`src/rtl/hk_const_store.sv`:
```
// H/K constant store: copies initial-hash words and round constants from an external ROM
// into local RAM after reset, then serves registered reads. HK_CHECKSUM_EN adds a checksum pass.
module hk_const_store #(
    parameter int DW           = 32,
    parameter int H_DEPTH      = 8,
    parameter int K_DEPTH      = 64,
    parameter int ROM_AW       = 13,
    parameter int H_ROM_BASE   = 0,
    parameter int K_ROM_BASE   = 8,
    parameter int SUM_ROM_ADDR = 72
) (
    input  logic                       CLK,
    input  logic                       RST,
    output logic [ROM_AW-1:0]          rom_addr,
    input  logic [DW-1:0]              rom_data,
    output logic                       rdy,
    output logic                       err,
    input  logic                       rd_en,
    input  logic                       rd_sel,
    input  logic [$clog2(K_DEPTH)-1:0] rd_addr,
    output logic [DW-1:0]              rd_data,
    output logic                       rd_valid,
    output logic                       rd_err
);
    // state   | meaning
    // S_COPY  | copying ROM words into RAM, two edges per word
    // S_CHECK | fetching and comparing the checksum word (HK_CHECKSUM_EN only)
    // S_READY | store loaded, reads accepted
    // S_FAIL  | checksum mismatch, err held until RST (HK_CHECKSUM_EN only)
    localparam int N   = H_DEPTH + K_DEPTH;
    localparam int IW  = $clog2(N + 1);
    localparam int AW  = $clog2(N);
    localparam int RAW = $clog2(K_DEPTH);

    localparam logic [IW-1:0]     IDX_H     = IW'(H_DEPTH);
    localparam logic [IW-1:0]     IDX_LAST  = IW'(N - 1);
    localparam logic [ROM_AW-1:0] H_BASE_A  = ROM_AW'(H_ROM_BASE);
    localparam logic [ROM_AW-1:0] K_BASE_A  = ROM_AW'(K_ROM_BASE);
    localparam logic [RAW:0]      RD_H_LIM  = (RAW + 1)'(H_DEPTH);
    localparam logic [RAW:0]      RD_K_LIM  = (RAW + 1)'(K_DEPTH);
    localparam logic [AW-1:0]     MEM_K_OFS = AW'(H_DEPTH);

`ifdef HK_CHECKSUM_EN
    localparam logic [ROM_AW-1:0] SUM_A = ROM_AW'(SUM_ROM_ADDR);
    typedef enum logic [1:0] {S_COPY, S_READY, S_CHECK, S_FAIL} state_t;
`else
    typedef enum logic {S_COPY, S_READY} state_t;
`endif
    typedef enum logic {PH_FETCH, PH_WRITE} phase_t;

    state_t          state_q, state_d;
    phase_t          phase_q, phase_d;
    logic [IW-1:0]   idx_q, idx_d;
    logic            rdy_q, rdy_d;
    logic            rd_valid_q, rd_valid_d;
    logic            rd_err_q, rd_err_d;
    logic [DW-1:0]   rd_data_q, rd_data_d;
    logic            mem_we;
    logic [AW-1:0]   rd_idx;
    logic            rd_in_range;
    logic            rd_hit;
`ifdef HK_CHECKSUM_EN
    logic [DW-1:0]   sum_q, sum_d;
    logic            err_q, err_d;
`endif

    logic [DW-1:0] mem [N];

    always_comb begin
        if (idx_q < IDX_H) begin
            rom_addr = H_BASE_A + ROM_AW'(idx_q);
        end else begin
            rom_addr = K_BASE_A + ROM_AW'(idx_q - IDX_H);
        end
`ifdef HK_CHECKSUM_EN
        if (state_q == S_CHECK) begin
            rom_addr = SUM_A;
        end
`endif
    end

    always_comb begin
        state_d = state_q;
        phase_d = phase_q;
        idx_d   = idx_q;
        rdy_d   = rdy_q;
        mem_we  = 1'b0;
`ifdef HK_CHECKSUM_EN
        sum_d   = sum_q;
        err_d   = err_q;
`endif
        case (state_q)
            S_COPY: begin
                if (phase_q == PH_FETCH) begin
                    phase_d = PH_WRITE;
                end else begin
                    mem_we  = 1'b1;
                    idx_d   = idx_q + 1'b1;
                    phase_d = PH_FETCH;
`ifdef HK_CHECKSUM_EN
                    sum_d   = sum_q + rom_data;
                    if (idx_q == IDX_LAST) state_d = S_CHECK;
`else
                    if (idx_q == IDX_LAST) begin
                        state_d = S_READY;
                        rdy_d   = 1'b1;
                    end
`endif
                end
            end
`ifdef HK_CHECKSUM_EN
            S_CHECK: begin
                if (phase_q == PH_FETCH) begin
                    phase_d = PH_WRITE;
                end else begin
                    phase_d = PH_FETCH;
                    if (rom_data == sum_q) begin
                        state_d = S_READY;
                        rdy_d   = 1'b1;
                    end else begin
                        state_d = S_FAIL;
                        err_d   = 1'b1;
                    end
                end
            end
            S_FAIL: begin
                state_d = S_FAIL;
            end
`endif
            S_READY: begin
                state_d = S_READY;
            end
        endcase
    end

    // Reads are gated on the registered rdy, so a request on the edge that raises rdy is rejected.
    always_comb begin
        rd_idx      = rd_sel ? (MEM_K_OFS + AW'(rd_addr)) : AW'(rd_addr);
        rd_in_range = rd_sel ? ({1'b0, rd_addr} < RD_K_LIM) : ({1'b0, rd_addr} < RD_H_LIM);
        rd_hit      = rd_en && rdy_q && rd_in_range;
        rd_valid_d  = rd_hit;
        rd_err_d    = rd_en && !rd_hit;
        rd_data_d   = rd_data_q;
        if (rd_hit) begin
            rd_data_d = mem[rd_idx];
        end else if (rd_en) begin
            rd_data_d = '0;
        end
    end

    always_ff @(posedge CLK) begin
        if (RST) begin
            state_q    <= S_COPY;
            phase_q    <= PH_FETCH;
            idx_q      <= '0;
            rdy_q      <= 1'b0;
            rd_valid_q <= 1'b0;
            rd_err_q   <= 1'b0;
            rd_data_q  <= '0;
`ifdef HK_CHECKSUM_EN
            sum_q      <= '0;
            err_q      <= 1'b0;
`endif
        end else begin
            state_q    <= state_d;
            phase_q    <= phase_d;
            idx_q      <= idx_d;
            rdy_q      <= rdy_d;
            rd_valid_q <= rd_valid_d;
            rd_err_q   <= rd_err_d;
            rd_data_q  <= rd_data_d;
`ifdef HK_CHECKSUM_EN
            sum_q      <= sum_d;
            err_q      <= err_d;
`endif
        end
    end

    // RAM contents survive reset; the copy simply rewrites them.
    always_ff @(posedge CLK) begin
        if (mem_we) begin
            mem[idx_q[AW-1:0]] <= rom_data;
        end
    end

    assign rdy      = rdy_q;
    assign rd_data  = rd_data_q;
    assign rd_valid = rd_valid_q;
    assign rd_err   = rd_err_q;
`ifdef HK_CHECKSUM_EN
    assign err      = err_q;
`else
    assign err      = 1'b0;
`endif

endmodule

```
`config.mk`:
```
export PLATFORM = ihp-sg13g2
export DESIGN_NAME = hk_const_store
export DESIGN_NICKNAME = d
export VERILOG_FILES = /design/src/rtl/hk_const_store.sv
export SDC_FILE = /design/constraint.sdc
export NUM_CORES = 2
export LEC_CHECK = 0
export ABC_AREA = 1
export BUFFER_PORTS_ARGS = -buffer_cell sg13g2_buf_2
export CAP_MARGIN = 20
export CORE_MARGIN = 17
export CORE_UTILIZATION = 40
export CTS_BUF_LIST = sg13g2_buf_4
export DETAILED_ROUTE_END_ITERATION = 6
export GPL_ROUTABILITY_DRIVEN = 1
export PLACE_DENSITY = 0.56
export SYNTH_ARGS = -nofsm -noshare
export SYNTH_HDL_FRONTEND = slang
export SYNTH_SLANG_ARGS = --single-unit
```
`constraint.sdc`:
```
create_clock -name CLK -period 3.25 [get_ports CLK]
set_clock_uncertainty 0.1 [all_clocks]
set_input_delay 0.1625 -clock CLK [delete_from_list [all_inputs] [get_ports CLK]]
set_output_delay 0.1625 -clock CLK [all_outputs]
set_load 0.03 [all_outputs]
```
==> results_dict.tcl <==
set metrics [dict create \
    status "finished with violations" \
    violations "max-fanout violations" \
    drc 0 \
    path_max_fanout 8 \
    r2r-start "idx_q[6]" \
    setup_viol 0 \
    final_nets 17000 \
    wl_metal2_um 254000 \
    power_density_nw_per_um2 227 \
    max_slew_margin 0.692 \
    io_buffers 83 \
    grt_pass1_vias 97700 \
    ant_nets 0 \
    placement.cell_area_um2 228000 \
    holdPathStages 5 \
    r2r_end "mem[29][7]" \
    clk_path_buf_depth 4 \
    yosysUniqueCellTypes 26 \
    drtPass1Iterations 7 \
    reg2reg_depth 7 \
    place_congestion 0.445 \
    timing.final.ws_setup_ns 0.709 \
    crit_path_start "idx_q[6]" \
    irDropWorstVdd_v 0.00863 \
    maxCapViolCount 0 \
    cp-end-kind "register" \
    ys_ff_latch 2348 \
    clock-sinks 2348 \
    via_per_inst 5.71 \
    r2r_setup_slack_ns 0.71 \
    min-delay-start "rd_addr[3]" \
    metal3_wirelength_um 254000 \
    synth_flop_cell "dfrbpq_1" \
    fin_setup_tns_ns 0 \
    p_leak_nw 19200 \
    hold_violations 0 \
    dr_wl_metal4_um 17900 \
    wire_per_inst_um 30.4 \
    fin_crit_sh 0.782 \
    tap_cells 0 \
    cts_tree "built" \
    dr_total_vias 98600 \
    insertion_delay_ns 0.77 \
    rsz0062_at_grt "no" \
    crit_required_ns 3.75 \
    yosys.area.top_type "dfrbpq_1" \
    hold_end "rd_valid" \
    drt_iter0_markers 5244 \
    core-area_um2 528000 \
    ys_top_cells_by_area "dfrbpq_1 54%, o21ai_1 13%, nand2_1 10%" \
    overflow 0 \
    syn_avg_cell_area_um2 16.0 \
    fmax_mhz 394 \
    worst_slew_pin_slew_ns 0.772 \
    yosys_warnings 1 \
    cts_made_buffers 509 \
    cp-start-kind "register" \
    netlist_area_um2 212000 \
    die_y_um 763 \
    grt_max_degree 9 \
    worstSetupPathType "reg -> reg" \
    cp.arrival_ns 3.04 \
    syn2layout_area_growth_pct 12.0 \
    drive_above_1_share 0.0556 \
    hp-class "in -> reg" \
    fp.dieW_um 763 \
    dieArea_um2 582000 \
    start_util 0.402 \
    track_usage 0.112 \
    routed_wl_um 526000 \
    cts_resized 0 \
    root_buffer "buf_4" \
    place_ws_ns 0.522 \
    dpl.hpwl_um 407000 \
    grt_pass1_wl_um 755000 \
    pin_count 91 \
    antenna_found_initial 16 \
    drv_fanout 2 \
    fin_util 0.450 \
    design_area_um2 238000 \
    clk_pin_slew_worst_paths_ns 0.05 \
    fp-row-count 192 \
    cts.htree.levels 6 \
    maxSlewViolCount 0 \
    syn_inst 13200 \
    ys_seq_area_frac 0.542 \
    synth_top_area_frac 0.542 \
    final.min_clock_period_ns 2.54 \
]
## cells in the mapped netlist, drive strengths merged (8+ instances only)
cell type	n
dfrbpq	2348
nor3	49
nor2	155
nand2	2930
inv	695
o21ai	2992
a22oi	8
nand3b	26
a21o	20
a21oi	817
nor2b	8
nand2b	678
nand3	1192
buf	1315
## state kept, by name (all words and copies together), names as in the netlist
register  cells
state_q       1
mem        2304
rd_err        1
phase_q       1
rdy           1
rd_data      32
rd_valid      1
idx_q         7
## repair_timing
action / CTS / global route
setup buffers: 0 / 0
endpoints found under the hold margin: 481 / 6
hold buffers: 44 / 4
## worst max-delay path: stages, from the launching register on
cell      delay, ns
dfrbpq_1       0.29
nor2_2         0.11
inv_1          0.10
nor2_1         0.53
nand2_1        0.60
buf_1          0.32
buf_1          0.21
o21ai_1        0.12
## cell usage in the layout, fill, tap and decap left out, types with 8 or more instances in the layout
cell           synthesis  layout
tiehi                  1    2348
a21o_1                20      20
nor2_1               152     152
nand2_1             2921    2921
o21ai_1             2992    2992
buf_1                275    1800
nor3_1                49      49
a21oi_1              817     817
nand3_1             1192    1192
buf_4                571     564
dlygate4sd3_1          0      48
inv_4                  5      16
nand3b_1              26      26
nor2b_1                8       8
dfrbpq_1            2348    2348
nand2b_1             678     678
a22oi_1                8       8
inv_1                686     883
nand2_2                9       9
buf_8                255      23
inv_2                  4      60
antennanp              0      10
buf_2                210     283
## routing by layer
layer	part of all wire	vias to the layer above	GRT usage
Metal1	-	51100	-
Metal2	0.48	45700	0.250
Metal3	0.48	1855	0.200
Metal4	0.034	12	0.00235
Metal5	0.00019	-	0
## where the power goes
group | switching (mW) | internal [mW]
combinational | 2.70 | 1.06
clock | 7.66 | 6.17
sequential | 0.272 | 36.2
## area by class of cell
class / count / area (um^2)
Antenna cell: 10 / 54.4
Clock buffer: 521 / 7560
Clock inverter: 264 / 1600
Fill cell: 32600 / 291000
Inverter: 695 / 3820
Multi-Input combinational cell: 8877 / 75200
Sequential cell: 2348 / 115000
Tie cell: 2355 / 17100
Timing Repair Buffer: 2198 / 17600
## logic make-up after synthesis
logic type,count (synthesis),synth area share
AOI/OAI and AO/OA,3837,0.164
xor gates and xnor gates,1,0.0000683
buffers and inverters,2010,0.105
DFF,2348,0.542
other,2,0.0000683
and+or+nand+nor,5039,0.190
## how the worst max path moves through the flow
stage | to | slack (ns) | cells past startpoint
after floorplan | rd_data[1] | 1.91 | 14
after global placement | rd_data[16] | 0.50 | 13
after detailed placement | rd_data[10] | 0.52 | 14
after CTS | mem[29][7] | 0.71 | 7
after global routing | mem[2][7] | 0.56 | 8
final | mem[29][7] | 0.71 | 7
## stage by stage
| stage | instances | power [mW] | hold slack [ns] |
|---|---|---|---|
| detailed placement | 16400 | 40.5 | 0.179 |
| finish | 17300 | 54.1 | 0.166 |
| floorplan | 15600 | 39.3 | 0.165 |
| CTS | 17300 | 54.0 | 0.00283 |
| global placement | 16400 | 40.5 | 0.174 |
| global route | 17300 | 55.7 | 0.00416 |
(Power assumes the default switching activity.)
